==> src/rtl/hb_pkg.sv <==
// Shared definitions for the heartbeat generator: state encodings, widths and the Gray step helper.
`timescale 1ns/1ps
package hb_pkg;

  localparam int unsigned HB_W   = 3;
  localparam int unsigned MISS_W = 8;

  typedef enum logic [1:0] {
    ST_BOOT  = 2'b00,
    ST_RUN   = 2'b01,
    ST_STALL = 2'b10,
    ST_RESET = 2'b11
  } state_t;

  // Counter width able to hold 0..n-1, never narrower than one bit.
  function automatic int unsigned cnt_w(input int unsigned n);
    if (n < 32'd2) return 32'd1;
    return 32'($clog2(n));
  endfunction

  // Next heartbeat value; exactly one bit flips per step.
  function automatic logic [HB_W-1:0] gray_next(input logic [HB_W-1:0] g);
    logic [HB_W-1:0] nxt;
    case (g)
      3'b000:  nxt = 3'b001;
      3'b001:  nxt = 3'b011;
      3'b011:  nxt = 3'b010;
      3'b010:  nxt = 3'b110;
      3'b110:  nxt = 3'b111;
      3'b111:  nxt = 3'b101;
      3'b101:  nxt = 3'b100;
      default: nxt = 3'b000;
    endcase
    return nxt;
  endfunction

endpackage

==> src/rtl/hb_gen_sync_edge.sv <==
// Two-flop synchronizer with a configurable reset level, plus a rising-edge pulse.
`timescale 1ns/1ps
module sync_edge #(
  parameter logic RST_VAL = 1'b0
) (
  input  logic clk,
  input  logic reset,
  input  logic d,
  output logic level,
  output logic rise_c
);

  logic meta_q;
  logic sync_q;
  logic prev_q;

  always_ff @(posedge clk or negedge reset) begin
    if (!reset) begin
      meta_q <= RST_VAL;
      sync_q <= RST_VAL;
      prev_q <= RST_VAL;
    end else begin
      meta_q <= d;
      sync_q <= meta_q;
      prev_q <= sync_q;
    end
  end

  assign level  = sync_q;
  assign rise_c = sync_q & ~prev_q;

endmodule

==> src/rtl/hb_gen.sv <==
// Heartbeat generator: advances a Gray heartbeat while software kicks, freezes on kick loss,
// and holds the string processor in reset while the fault-detection unit requests it.
`timescale 1ns/1ps
module hb_gen
  import hb_pkg::*;
#(
  parameter int unsigned HB_PERIOD    = 2500000,
  parameter int unsigned KICK_TIMEOUT = 25000000,
  parameter int unsigned POR_MIN      = 250,
  parameter int unsigned BOOT_HOLD    = 12500000
) (
  input  logic              clk,
  input  logic              reset,
  input  logic              kick,
  input  logic              por_n,
  input  logic              fault_stop,
  output logic [HB_W-1:0]   hb,
  output logic              cpu_rst_n,
  output logic [1:0]        state_out,
  output logic [MISS_W-1:0] miss_count
);

  localparam int unsigned PER_W  = cnt_w(HB_PERIOD);
  localparam int unsigned KICK_W = cnt_w(KICK_TIMEOUT);
  localparam int unsigned POR_W  = cnt_w(POR_MIN);
  localparam int unsigned BOOT_W = cnt_w(BOOT_HOLD);

  localparam logic [PER_W-1:0]  PER_TERM  = PER_W'(HB_PERIOD - 1);
  localparam logic [KICK_W-1:0] KICK_TERM = KICK_W'(KICK_TIMEOUT - 1);
  localparam logic [POR_W-1:0]  POR_TERM  = POR_W'(POR_MIN - 1);
  localparam logic [BOOT_W-1:0] BOOT_TERM = BOOT_W'(BOOT_HOLD - 1);
  localparam logic [MISS_W-1:0] MISS_MAX  = '1;

  state_t              state_q, state_d;
  logic [BOOT_W-1:0]   boot_q, boot_d;
  logic [PER_W-1:0]    per_q, per_d;
  logic [KICK_W-1:0]   kick_q, kick_d;
  logic [POR_W-1:0]    por_q, por_d;
  logic [HB_W-1:0]     hb_q, hb_d;
  logic [MISS_W-1:0]   miss_q, miss_d;
  logic                rst_n_q, rst_n_d;

  logic kick_lvl, kick_evt_c;
  logic por_lvl, por_rise_c;
  logic por_req_c;
  logic sync_unused_c;

  sync_edge #(.RST_VAL(1'b0)) u_kick_sync (
    .clk    (clk),
    .reset  (reset),
    .d      (kick),
    .level  (kick_lvl),
    .rise_c (kick_evt_c)
  );

  sync_edge #(.RST_VAL(1'b1)) u_por_sync (
    .clk    (clk),
    .reset  (reset),
    .d      (por_n),
    .level  (por_lvl),
    .rise_c (por_rise_c)
  );

  assign sync_unused_c = &{1'b0, kick_lvl, por_rise_c};

  // A reset request needs POR_MIN consecutive synchronized-low cycles.
  assign por_req_c = ~por_lvl & (por_q >= POR_TERM);

  always_ff @(posedge clk or negedge reset) begin
    if (!reset) begin
      state_q <= ST_BOOT;
      boot_q  <= '0;
      per_q   <= '0;
      kick_q  <= '0;
      por_q   <= '0;
      hb_q    <= '0;
      miss_q  <= '0;
      rst_n_q <= 1'b0;
    end else begin
      state_q <= state_d;
      boot_q  <= boot_d;
      per_q   <= per_d;
      kick_q  <= kick_d;
      por_q   <= por_d;
      hb_q    <= hb_d;
      miss_q  <= miss_d;
      rst_n_q <= rst_n_d;
    end
  end

  always_comb begin
    state_d = state_q;
    boot_d  = boot_q;
    per_d   = per_q;
    kick_d  = kick_q;
    por_d   = por_q;
    hb_d    = hb_q;
    miss_d  = miss_q;
    rst_n_d = 1'b0;

    // Saturating low-run counter so it never wraps during long requests.
    if (por_lvl) begin
      por_d = '0;
    end else if (por_q != POR_TERM) begin
      por_d = por_q + POR_W'(1);
    end

    unique case (state_q)
      ST_BOOT: begin
        hb_d = '0;
        if (boot_q == BOOT_TERM) begin
          state_d = ST_RUN;
          kick_d  = '0;
          per_d   = '0;
        end else begin
          boot_d = boot_q + BOOT_W'(1);
        end
      end
      ST_RUN: begin
        if (!fault_stop) begin
          if (per_q == PER_TERM) begin
            per_d = '0;
            hb_d  = gray_next(hb_q);
          end else begin
            per_d = per_q + PER_W'(1);
          end
        end
        // A kick landing on the terminal cycle wins over the timeout.
        if (kick_evt_c) begin
          kick_d = '0;
        end else if (kick_q == KICK_TERM) begin
          state_d = ST_STALL;
          if (miss_q != MISS_MAX) miss_d = miss_q + MISS_W'(1);
        end else begin
          kick_d = kick_q + KICK_W'(1);
        end
      end
      ST_STALL: begin
      end
      ST_RESET: begin
        hb_d = '0;
        if (por_lvl) begin
          state_d = ST_BOOT;
          boot_d  = '0;
        end
      end
      default: state_d = ST_BOOT;
    endcase

    if (por_req_c) begin
      state_d = ST_RESET;
      boot_d  = '0;
      hb_d    = '0;
    end

    rst_n_d = (state_d == ST_RUN) || (state_d == ST_STALL);
  end

  assign hb         = hb_q;
  assign cpu_rst_n  = rst_n_q;
  assign state_out  = state_q;
  assign miss_count = miss_q;

endmodule

==> config.mk <==
export PLATFORM = asap7
export DESIGN_NAME = hb_gen
export DESIGN_NICKNAME = d
export VERILOG_FILES = /design/src/rtl/hb_pkg.sv /design/src/rtl/hb_gen_sync_edge.sv /design/src/rtl/hb_gen.sv
export SDC_FILE = /design/constraint.sdc
export NUM_CORES = 1
export LEC_CHECK = 0
export BUFFER_PORTS_ARGS = -buffer_cell BUFx3_ASAP7_75t_R
export CORE_ASPECT_RATIO = 0.5
export CORE_MARGIN = 2.5
export CORE_UTILIZATION = 43
export CORNER = TC
export CTS_BUF_LIST = BUFx4_ASAP7_75t_R
export DETAILED_ROUTE_END_ITERATION = 12
export SETUP_SLACK_MARGIN = 2.0
export SLEW_MARGIN = 20
export SYNTH_ARGS = -nofsm -noshare
export SYNTH_HDL_FRONTEND = slang
export SYNTH_HIERARCHICAL = 1
export SYNTH_MINIMUM_KEEP_SIZE = 0
export SYNTH_SLANG_ARGS = --single-unit
export TNS_END_PERCENT = 5
==> constraint.sdc <==
# times in ps, capacitances in fF
create_clock -name clk -period 345 [get_ports clk]
set_input_delay 69 -clock clk [delete_from_list [all_inputs] [get_ports clk]]
set_output_delay 69 -clock clk [all_outputs]
set_load 1 [all_outputs]
# Word level (Yosys, flattened, before mapping)
# Cells that the tools add are included.
# word_totals
reg_bits,98
inputBits,5
out_inout_bits,14
wordCells,84
# op_classes
n_addsub,5
magnitude_cmp,1
n_eq_ne,22
muxes,25
n_bitwise,5
n_reduce_logical,13
# ops
op,n
two-way mux 25 bit,3
two-way mux 24 bit,3
two-way mux 22 bit,3
case mux 25 bit (2 select lines),1
case mux 24 bit (2 select lines),1
case mux 22 bit (2 select lines),1
adder 25 x 1 -> 25 bit (second input constant),1
== test 25 bit (second input constant),1
adder 24 x 1 -> 24 bit (second input constant),1
== test 24 bit (second input constant),1
adder 22 x 1 -> 22 bit (second input constant),1
== test 22 bit (second input constant),1
case mux 3 bit (7 select lines),1
adder 8 x 1 -> 8 bit (second input constant),2
two-way mux 8 bit,2
!= test 8 bit (second input constant),2
!= test 3 bit (second input constant),4
AND reduction 3 bit,4
two-way mux 2 bit,5
== test 3 bit (second input constant),3
two-way mux 3 bit,3
greater-or-equal comparator 8 bit (second input constant),1
== test 3 x 2 -> 1 bit (second input constant),2
case mux 2 bit (3 select lines),1
15 further kinds,23

# Logic depth before layout (Yosys ltp)
# Gate-level depths: netlist (run 1).
# depth
depth_word,7
ltp_mapped,9

# Modules after synthesis
# The synthesis (run 1) kept the hierarchy.
# modules_own_cells
mod,instances,cells_each,area_each_um2,seq_area_each_um2
hb_gen,1,508,75.277,35.254
sync_edge,2,7,1.458,1.137

# Least setup slack after synthesis (run 1)
# OpenSTA, ideal clock, no wires.
# synth_path
path_kind,reg2reg
from,register kick_q[12]
to,register miss_q[4] (netlist: miss_count[4])
setup_time_ps,24.9
arrival_ps,353.7
t_required_ps,320.1
path_slack_ps,-33.6
stages_incl_launch_ff,8
path_buffers,0
synth_period_minus_slack_ps,378.6
cell_sequence,DFFASRHQNx1 > OR4x1 > OR5x1 > OR4x1 > OR3x2 > OR3x1 > OR3x1 > XNOR2x1
# synth_via
elab_chain_len,2
# synth_rtl
element,line_no,text
"start, declared",hb_gen.sv:37,"logic [KICK_W-1:0] kick_q, kick_d;"
"start signal, assigned",hb_gen.sv:83,kick_q <= kick_d;
== test 25 bit,hb_gen.sv:131,end else if (kick_q == KICK_TERM) begin
AND reduction 4 bit (no line),-,
"end signal, assigned",hb_gen.sv:86,miss_q <= miss_d;
"end, declared",hb_gen.sv:40,"logic [MISS_W-1:0] miss_q, miss_d;"
# Every way passes these cells.
# A chain may end at the register's enable or synchronous reset.

# Worst setup path in the final report (run 1)
# layout_path
from,register boot_q[1]
to,register boot_q[23]
# layout_via
elab_chain_len,4
word_cells_on_any_way,7
cone_classes,add/sub: 1; eq/ne: 2; mux: 3; reduce/logical: 1
# layout_rtl
element,line_no,text
"start, declared",hb_gen.sv:35,"logic [BOOT_W-1:0] boot_q, boot_d;"
"start signal, assigned",hb_gen.sv:81,boot_q <= boot_d;
adder 24 x 1 -> 24 bit,hb_gen.sv:116,boot_d = boot_q + BOOT_W'(1);
two-way mux 24 bit,hb_gen.sv:111,if (boot_q == BOOT_TERM) begin
case mux 24 bit (2 select lines),hb_gen.sv:108,unique case (state_q)
two-way mux 24 bit,hb_gen.sv:150,if (por_req_c) begin
# Parallel ways exist; a longest one is shown, timed or not. The select of a mux whose other input is x is not followed.

==> flow_summary.ini, run 1 <==
[cells_and_area]
final_nets = 736
final_cells = 804
final_common_cell = BUFx3
drive_gt1_share_pct = 33.4
antenna_cells = 0
area_growth_pct = 22.9
final_cell_mix = BUFx3 (116), DFFASRHQNx1 (98), TIEHIx1 (98)
design_area_um2 = 95.5

[timing]
finalSetupViolations = 1
min_period_over_period_pct = 101
rsz0062_at_grt = yes
period_needed_ps = 348
skew_ps = 5.15
fin_ws_ps = -3.02
report.final.slew_viol_count = 0
worstMarginPinSlew_ps = 132
fmax_mhz = 2870
hold_viol = 0
relSlewSlack_pct = 58.7

[synth]
synth_area_um2 = 77.7
netlist_instances = 520
syn_avg_cell_area_um2 = 0.149
ys_warn_count = 34

[die]
die_height_um = 14.5
coreArea_um2 = 174
io_pins = 19
num_rows = 34
fp.dieArea_um2 = 348
fp.dieW_um = 24.0
initial_core_util_pct = 44.6

[worst_setup_path]
worst-path-max-fanout = 5
crit_arrival_ps = 399
worst-path-stages = 7
crit-reg2reg-launch = boot_q[1]$_DFFE_PN0P_
critPathBufInv = 0
crit_path_top_delay_cell = DFFASRHQNx1
path_delay_family = simple AND/OR/NAND/NOR gates
setup.worst_path.end = boot_q[23]$_DFFE_PN0P_
rrSetupSlack_ps = -3
max_stage_delay_ps = 66
critPathKind = flop to flop
cp-start-kind = flop
critPathRequiredTime_ps = 396
reg2reg_depth = 7
worstPathCellList = OR5x1 -> OR4x2 -> OR4x1 -> OR3x1 -> OR2x2 -> XNOR2x2 -> AND2x2
rr_endpoint = boot_q[23]$_DFFE_PN0P_
end_kind = flop
crit_start = boot_q[1]$_DFFE_PN0P_

[drt]
drt_wl_total_um = 1440
wl_m4_um = 101
drt_iter0_drc = 129
antenna_left = 0
dr_wl_m3_um = 668
avgViaCountPerCell = 6.78
m2_length_um = 640
vias = 5450
remaining_drc_errors = 0
drtPass1Iterations = 4
wl_per_cell_um = 1.78

[global_routing]
grtUsagem3_pct = 9.57
overflow = 0
track_usage_pct = 5.09
grt_pass1_vias = 4967
grt_pass1_wl_um = 2390
grt_util_m2_pct = 12.4
grtUsagem4_pct = 1.72
busiest_layer = M2
grt_max_degree = 40

[status]
failed_checks = setup timing
outcome = finished with violations

[placement]
placedCellCount = 776
dp_hpwl_um = 1070
gp_congestion = 0.549
io_buffers = 18
place_area_um2 = 92.5

[clock_tree]
clock_sinks = 98
cts.reportedPaths.clkPinSlew_ps = 30
cts_tree = done
clock-root-buffer = BUFx4
cts_buffers = 9
htree_num_levels = 3
clk_latency_ps = 68
cts_buffer_depth = 2

[power]
vdd_drop_max_mv = 2.09
powerDensity_mw_per_mm2 = 4130
p_leak_uw = 0.0857

[min_path]
min_path_type = input pin to asynchronous set/reset pin

[flow_run]
drv_cap = 0
## layer usage
layer	up-vias	part of all wire (%)
M1	2132	-
M2	3097	45
M3	193	47
M4	28	7.0
M5	0	1.7
M6	0	0
M7	-	0
## where the power goes
part | internal (µW) | switching, µW | total [µW] | leakage (µW)
sequential | 190 | 0.925 | 191 | 0.0143
clock | 60.6 | 119 | 180 | 0.00178
combinational | 4.63 | 18.0 | 22.7 | 0.0697
## how the worst min path moves through the flow
stage | endpoint | cells after the start
final | u_kick_sync/level$_DFF_PN0_ | 1
after global routing | u_kick_sync/level$_DFF_PN0_ | 1
after CTS | u_kick_sync/meta_q$_DFF_PN0_ | 2
after detailed placement | u_por_sync/level$_DFF_PN1_ | 1
after global placement | u_por_sync/level$_DFF_PN1_ | 1
after floorplan | u_por_sync/level$_DFF_PN1_ | 0
## per-stage QoR
step	hold WS (ps)	util, %	setup slack (ps)	total power [µW]	setup TNS, ps
final	9.27	54.9	-3.02	394	-3.02
after floorplan	42.3	-	-31.9	210	-486
after global placement	47.8	53.2	-17.7	220	-170
after global routing	5.39	54.9	-12.8	411	-110
after detailed placement	47.6	53.2	-12.9	220	-156
after CTS	10.4	54.4	-4.98	398	-12.4
## sequential cells by signal, summed over array words and instances, names as in the netlist
| signal | cells |
|---|---|
| cpu_rst_n | 1 |
| kick_q | 25 |
| state_out | 2 |
| por_q | 8 |
| u_kick_sync/prev_q | 1 |
| u_por_sync/level | 1 |
| miss_count | 8 |
| u_kick_sync/level | 1 |
| u_kick_sync/meta_q | 1 |
| per_q | 22 |
| boot_q | 24 |
| u_por_sync/meta_q | 1 |
| hb | 3 |
## worst reg2reg max path: cells and delay by family (launching register included)
| kind | cells | stage delay, ps |
|---|---|---|
| and+or+nand+nor | 6 | 237 |
| DFF | 1 | 66 |
| xor gates and xnor gates | 1 | 28 |
## final cells by class
type / count / area [µm²]
Clock inverter: 6 / 0.510
Inverter: 47 / 2.16
Clock buffer: 10 / 1.02
Fill cell: 947 / 78.5
Multi-Input combinational cell: 351 / 36.9
Sequential cell: 98 / 37.1
Tap cell: 68 / 1.98
Tie cell: 98 / 4.29
Timing Repair Buffer: 126 / 11.5
## timing repair
action / 4_1_cts / 5_1_grt
cloned: 0 / 0
hold buffers: 2 / 0
pin swaps: 20 / 15
resized for setup: 6 / 6
endpoints found under the hold margin: 2 / 0
setup endpoints to repair: 47 / 42
setup buffers: 3 / 7
Power figures use the tool's default switching activity.
==> run 2: changes to the inputs <==
- REMOVE_ABC_BUFFERS: unset -> 1
==> run 2 against run 1 <==
Against the previous run: the flow now finishes without violations; power rose by 0.93%; clock power rose by 2%; register-to-register slack improved by 3 ps; critical endpoint is now per_q[1]$_DFFE_PN0P_; largest cell class unchanged; combinational power barely moved; clock skew rose by 1.5 ps; setup slack improved by 3.1 ps; via count rose by 1.9%; critical path depth did not move.
==> flow_summary.ini, run 2 (synthesis gave the netlist of run 1 again) <==
[drt]
remaining_drc_errors = 0
drt_wl_total_um = 1460
vias = 5555
antenna_left = 0
wl_per_cell_um = 1.81
dr_wl_m3_um = 726
avgViaCountPerCell = 6.88
m2_length_um = 637
drtPass1Iterations = 4
wl_m4_um = 75
drt_iter0_drc = 118

[worst_setup_path]
crit_top_cell = OR4x1
worst-path-max-fanout = 8
rrSetupSlack_ps = 0.08
setup.worst_path.end = per_q[1]$_DFFE_PN0P_
reg2reg_depth = 7
crit-reg2reg-launch = boot_q[13]$_DFFE_PN0P_
critPathKind = flop to flop
crit_path_top_delay_cell = DFFASRHQNx1
crit_arrival_ps = 398
end_kind = flop
worstPathCellList = OR4x1 -> OR4x1 -> OR4x2 -> BUFx6f -> AO21x1 -> XNOR2x2 -> AND2x2
rr_endpoint = per_q[1]$_DFFE_PN0P_
crit_start = boot_q[13]$_DFFE_PN0P_
max_stage_delay_ps = 65
cp-start-kind = flop
critPathRequiredTime_ps = 398

[timing]
fin_setup_tns_ps = 0
finalSetupViolations = 0
rsz0062_at_grt = yes
report.final.slew_viol_count = 0
skew_ps = 6.61
fmax_mhz = 2900
period_needed_ps = 345
hold_viol = 0
min_period_over_period_pct = 100
worstMarginPinSlew_ps = 103
relSlewSlack_pct = 67.9

[cells_and_area]
design_area_um2 = 95.6
area_growth_pct = 23.1
final_common_cell = BUFx3
final_cells = 807
largest_reg_flops = 25
final_nets = 739
reg.largest.list = kick_q x25, boot_q x24, per_q x22
final_cell_mix = BUFx3 (120), DFFASRHQNx1 (98), TIEHIx1 (98)
drive_gt1_share_pct = 33.4
regMostFlops = kick_q
antenna_cells = 0

[placement]
gp_congestion = 0.556
place_area_um2 = 92.3
placedCellCount = 774
io_buffers = 18
dp_hpwl_um = 1070

[power]
total_power_uw = 398
powerDensity_mw_per_mm2 = 4160
p_leak_uw = 0.0857
vdd_drop_max_mv = 2.12

[status]
outcome = finished clean

[global_routing]
grt_max_degree = 41
track_usage_pct = 5.19
grt_pass1_wl_um = 2430
grt_pass1_vias = 4943
overflow = 0

[die]
num_rows = 34
fp.dieW_um = 24.0
initial_core_util_pct = 44.6
coreArea_um2 = 174
die_height_um = 14.5
fp.dieArea_um2 = 348
io_pins = 19

[clock_tree]
clock_sinks = 98
cts_buffers = 9
cts_tree = done
htree_num_levels = 3
cts.reportedPaths.clkPinSlew_ps = 30
clock-root-buffer = BUFx4
cts_buffer_depth = 2
clk_latency_ps = 70

[flow_run]
drv_cap = 0

[min_path]
min_path_type = input pin to asynchronous set/reset pin
run 2: worst min path at each step:
stage	endpoint	cells past startpoint	slack [ps]
5_1_grt	u_kick_sync/meta_q$_DFF_PN0_	2	5
4_1_cts	kick_q[3]$_DFFE_PN0P_	1	6
3_3_place_gp	u_kick_sync/level$_DFF_PN0_	1	47
3_5_place_dp	u_por_sync/level$_DFF_PN1_	1	47
2_1_floorplan	u_por_sync/level$_DFF_PN1_	0	42
6_report	kick_q[3]$_DFFE_PN0P_	1	7
run 2: area by class of cell:
type	count	area, µm²
fillers	980	78.4
flip-flops and latches	98	37.1
multi-input cells	352	36.9
repair buffers	128	11.5
tie cells	98	4.29
inverters	47	2.16
well taps	68	1.98
clock buffers	9	0.919
clock inverters	7	0.671
run 2: layer usage:
metal | vias up | part of all wire [%] | track usage [%]
M7 | - | 0 | 0
M6 | 0 | 0 | 0
M5 | 0 | 1.7 | 0.984
M4 | 30 | 5.1 | 1.48
M3 | 193 | 50 | 10.1
M2 | 3191 | 44 | 12.6
M1 | 2141 | - | -
run 2: repair_timing:
item	CTS	global route
hold endpoints to repair	2	0
pin swaps	18	32
cloned	2	0
endpoints found under the setup margin	51	51
hold buffers	2	0
resized for setup	6	3
setup buffers	9	4
run 2: power breakdown:
part	total [µW]	leakage, µW	internal [µW]	switching, µW
registers	191	0.0143	190	0.904
logic	22.8	0.0696	4.65	18.1
clock network	184	0.00189	58.9	125
run 2: metrics by stage:
stage | util [%] | hold slack (ps) | worst slack, ps
after global placement | 53.0 | 47.0 | -14.5
after detailed placement | 53.0 | 47.3 | -20.4
after floorplan | - | 42.3 | -40.2
after CTS | 54.7 | 6.13 | -1.12
final | 55.0 | 6.68 | 0.0837
after global routing | 55.0 | 4.86 | -8.35
run 2: worst max-delay path: cells and delay by family, from the launching register on:
family          cells  cell delay (ps)
buf+inv             1               28
simple gates        4              177
xor+xnor            1               30
flops               1               65
compound gates      1               26
==> run 3: changes to the inputs <==
- CORE_ASPECT_RATIO: 0.5 -> 0.9
- CORE_UTILIZATION: 43 -> 25
==> run 3 against run 2 <==
Against the previous run: the flow now finishes with violations (setup timing); clock power is 3% lower; routed wire length decreased by 0.89%; clock-buffer cell count rose by 1; critical path depth is 1 higher; via count fell by 2.8%; sequential power hardly changed; combinational power about the same; global-route usage down 1.7 points; largest cell class unchanged.
==> flow_summary.ini, run 3 (synthesis gave the netlist of run 1 again) <==
[status]
outcome = finished with violations
failed_checks = setup timing

[clock_tree]
cts.reportedPaths.clkPinSlew_ps = 31
cts_buffer_depth = 2
clk_latency_ps = 68
clock-root-buffer = BUFx4
cts_tree = done
cts_buffers = 9
htree_num_levels = 3
clock_sinks = 98

[die]
num_rows = 61
fp.dieArea_um2 = 512
io_pins = 19
die_height_um = 21.7
fp.dieW_um = 23.6
initial_core_util_pct = 25.5
coreArea_um2 = 305

[cells_and_area]
final_nets = 729
final_common_cell = BUFx3
reg.largest.list = kick_q x25, boot_q x24, per_q x22
fin_util_pct = 31.6
final_cells = 851
drive_gt1_share_pct = 32.8
final_cell_mix = BUFx3 (110), DFFASRHQNx1 (98), TIEHIx1 (98)
largest_reg_flops = 25
area_growth_pct = 24.3
antenna_cells = 0
fillers = 1400
regMostFlops = kick_q

[drt]
remaining_drc_errors = 0
avgViaCountPerCell = 6.34
drtPass1Iterations = 4
antenna_left = 0
wl_per_cell_um = 1.71
drt_iter0_drc = 117
drt_wl_total_um = 1450
vias = 5398

[timing]
skew_ps = 5.92
finalSetupViolations = 14
hold_viol = 0
relSlewSlack_pct = 60.9
min_period_over_period_pct = 104
rsz0062_at_grt = yes
fmax_mhz = 2800
fin_ws_ps = -12.5
report.final.slew_viol_count = 0
period_needed_ps = 358
worstMarginPinSlew_ps = 125

[power]
total_power_uw = 393
powerDensity_mw_per_mm2 = 4070
p_sw_uw = 137
p_int_uw = 256
p_leak_uw = 0.0840
power_frac_clock_pct = 45.5
power_frac_comb_pct = 5.8
vdd_drop_max_mv = 1.58
pwr-share-seq_pct = 48.7
sw_frac_of_total_pct = 34.9

[worst_setup_path]
end_kind = flop
critPathKind = flop to flop
crit_top_cell = OR4x1
path_delay_family = simple AND/OR/NAND/NOR gates
critPathRequiredTime_ps = 395
max_stage_delay_ps = 66
crit_path_top_delay_cell = DFFASRHQNx1
cp-start-kind = flop
critPathBufInv = 1
worstPathCellList = OR5x1 -> BUFx3 -> OR4x1 -> OR4x1 -> OR3x1 -> OR2x2 -> XNOR2x2 -> AND2x2
crit_arrival_ps = 408
worst-path-max-fanout = 3

[placement]
dp_hpwl_um = 1080
io_buffers = 18
placedCellCount = 825
pre_cts_slack_ps = -17.1
gp_congestion = 0.520

[global_routing]
track_usage_pct = 3.48
grt_pass1_wl_um = 2400
grt_max_degree = 55
overflow = 0
grt_pass1_vias = 4981

[flow_run]
drv_cap = 0

[min_path]
min_path_type = input pin to asynchronous set/reset pin
==> run 3: metrics by stage <==
stage | cell area (µm²) | hold WS, ps | setup TNS, ps
2_1_floorplan | 80.2 | 42.3 | -826
3_3_place_gp | 93.7 | 47.0 | -223
3_5_place_dp | 93.7 | 47.0 | -356
4_1_cts | 96.2 | 5.60 | -49.9
5_1_grt | 96.5 | 2.18 | -343
6_report | 96.5 | 4.54 | -56.0
==> run 3: final timing paths <==
path | slack [ps] | from | depth (start not counted) | to
setup / recovery | -13 | boot_q[0]$_DFFE_PN0P_ | 8 | boot_q[23]$_DFFE_PN0P_
hold / removal | 5 | reset | 1 | kick_q[2]$_DFFE_PN0P_
setup reg to reg | -13 | boot_q[0]$_DFFE_PN0P_ | 8 | boot_q[23]$_DFFE_PN0P_
hold reg to reg | 43 | u_kick_sync/meta_q$_DFF_PN0_ | 1 | u_kick_sync/level$_DFF_PN0_
max in group asynchronous | 234 | reset | 2 | por_q[6]$_DFFE_PN0P_
min in group clk | 16 | por_n | 2 | u_por_sync/meta_q$_DFF_PN1_
==> run 3: layer usage <==
layer  up-vias  global-route usage, %  wire length, µm
M1        2118                      -                -
M2        3059                   8.39              637
M3         195                   6.67              700
M4          26                   1.01               86
M5           0                  0.891               28
M6           0                      0                0
M7           -                      0                0
==> run 3: timing repair <==
action | CTS | global route
setup buffers | 5 | 2
hold buffers | 2 | 0
hold endpoints to repair | 2 | 0
resized for setup | 7 | 4
setup endpoints to repair | 55 | 56
gates cloned | 1 | 0
pin swaps | 16 | 14
==> run 3: area by class of cell <==
class                           instances  area, µm²  area share (%)
Sequential cell                        98       37.1            38.5
Multi-Input combinational cell        351       36.8            38.2
Timing Repair Buffer                  119       10.8            11.2
Tie cell                               98       4.29            4.44
Tap cell                              122       3.56            3.69
Inverter                               47       2.16            2.24
Clock buffer                           10       1.02            1.06
Clock inverter                          6      0.700           0.725
==> run 3: power by group through the flow <==
stage	sequential, µW	clock, µW	combinational (µW)
finish	191	179	22.8
global route	191	193	25.0
CTS	191	184	22.8
detailed placement	198	0	22.3
global placement	198	0	22.2
floorplan	199	0	11.3
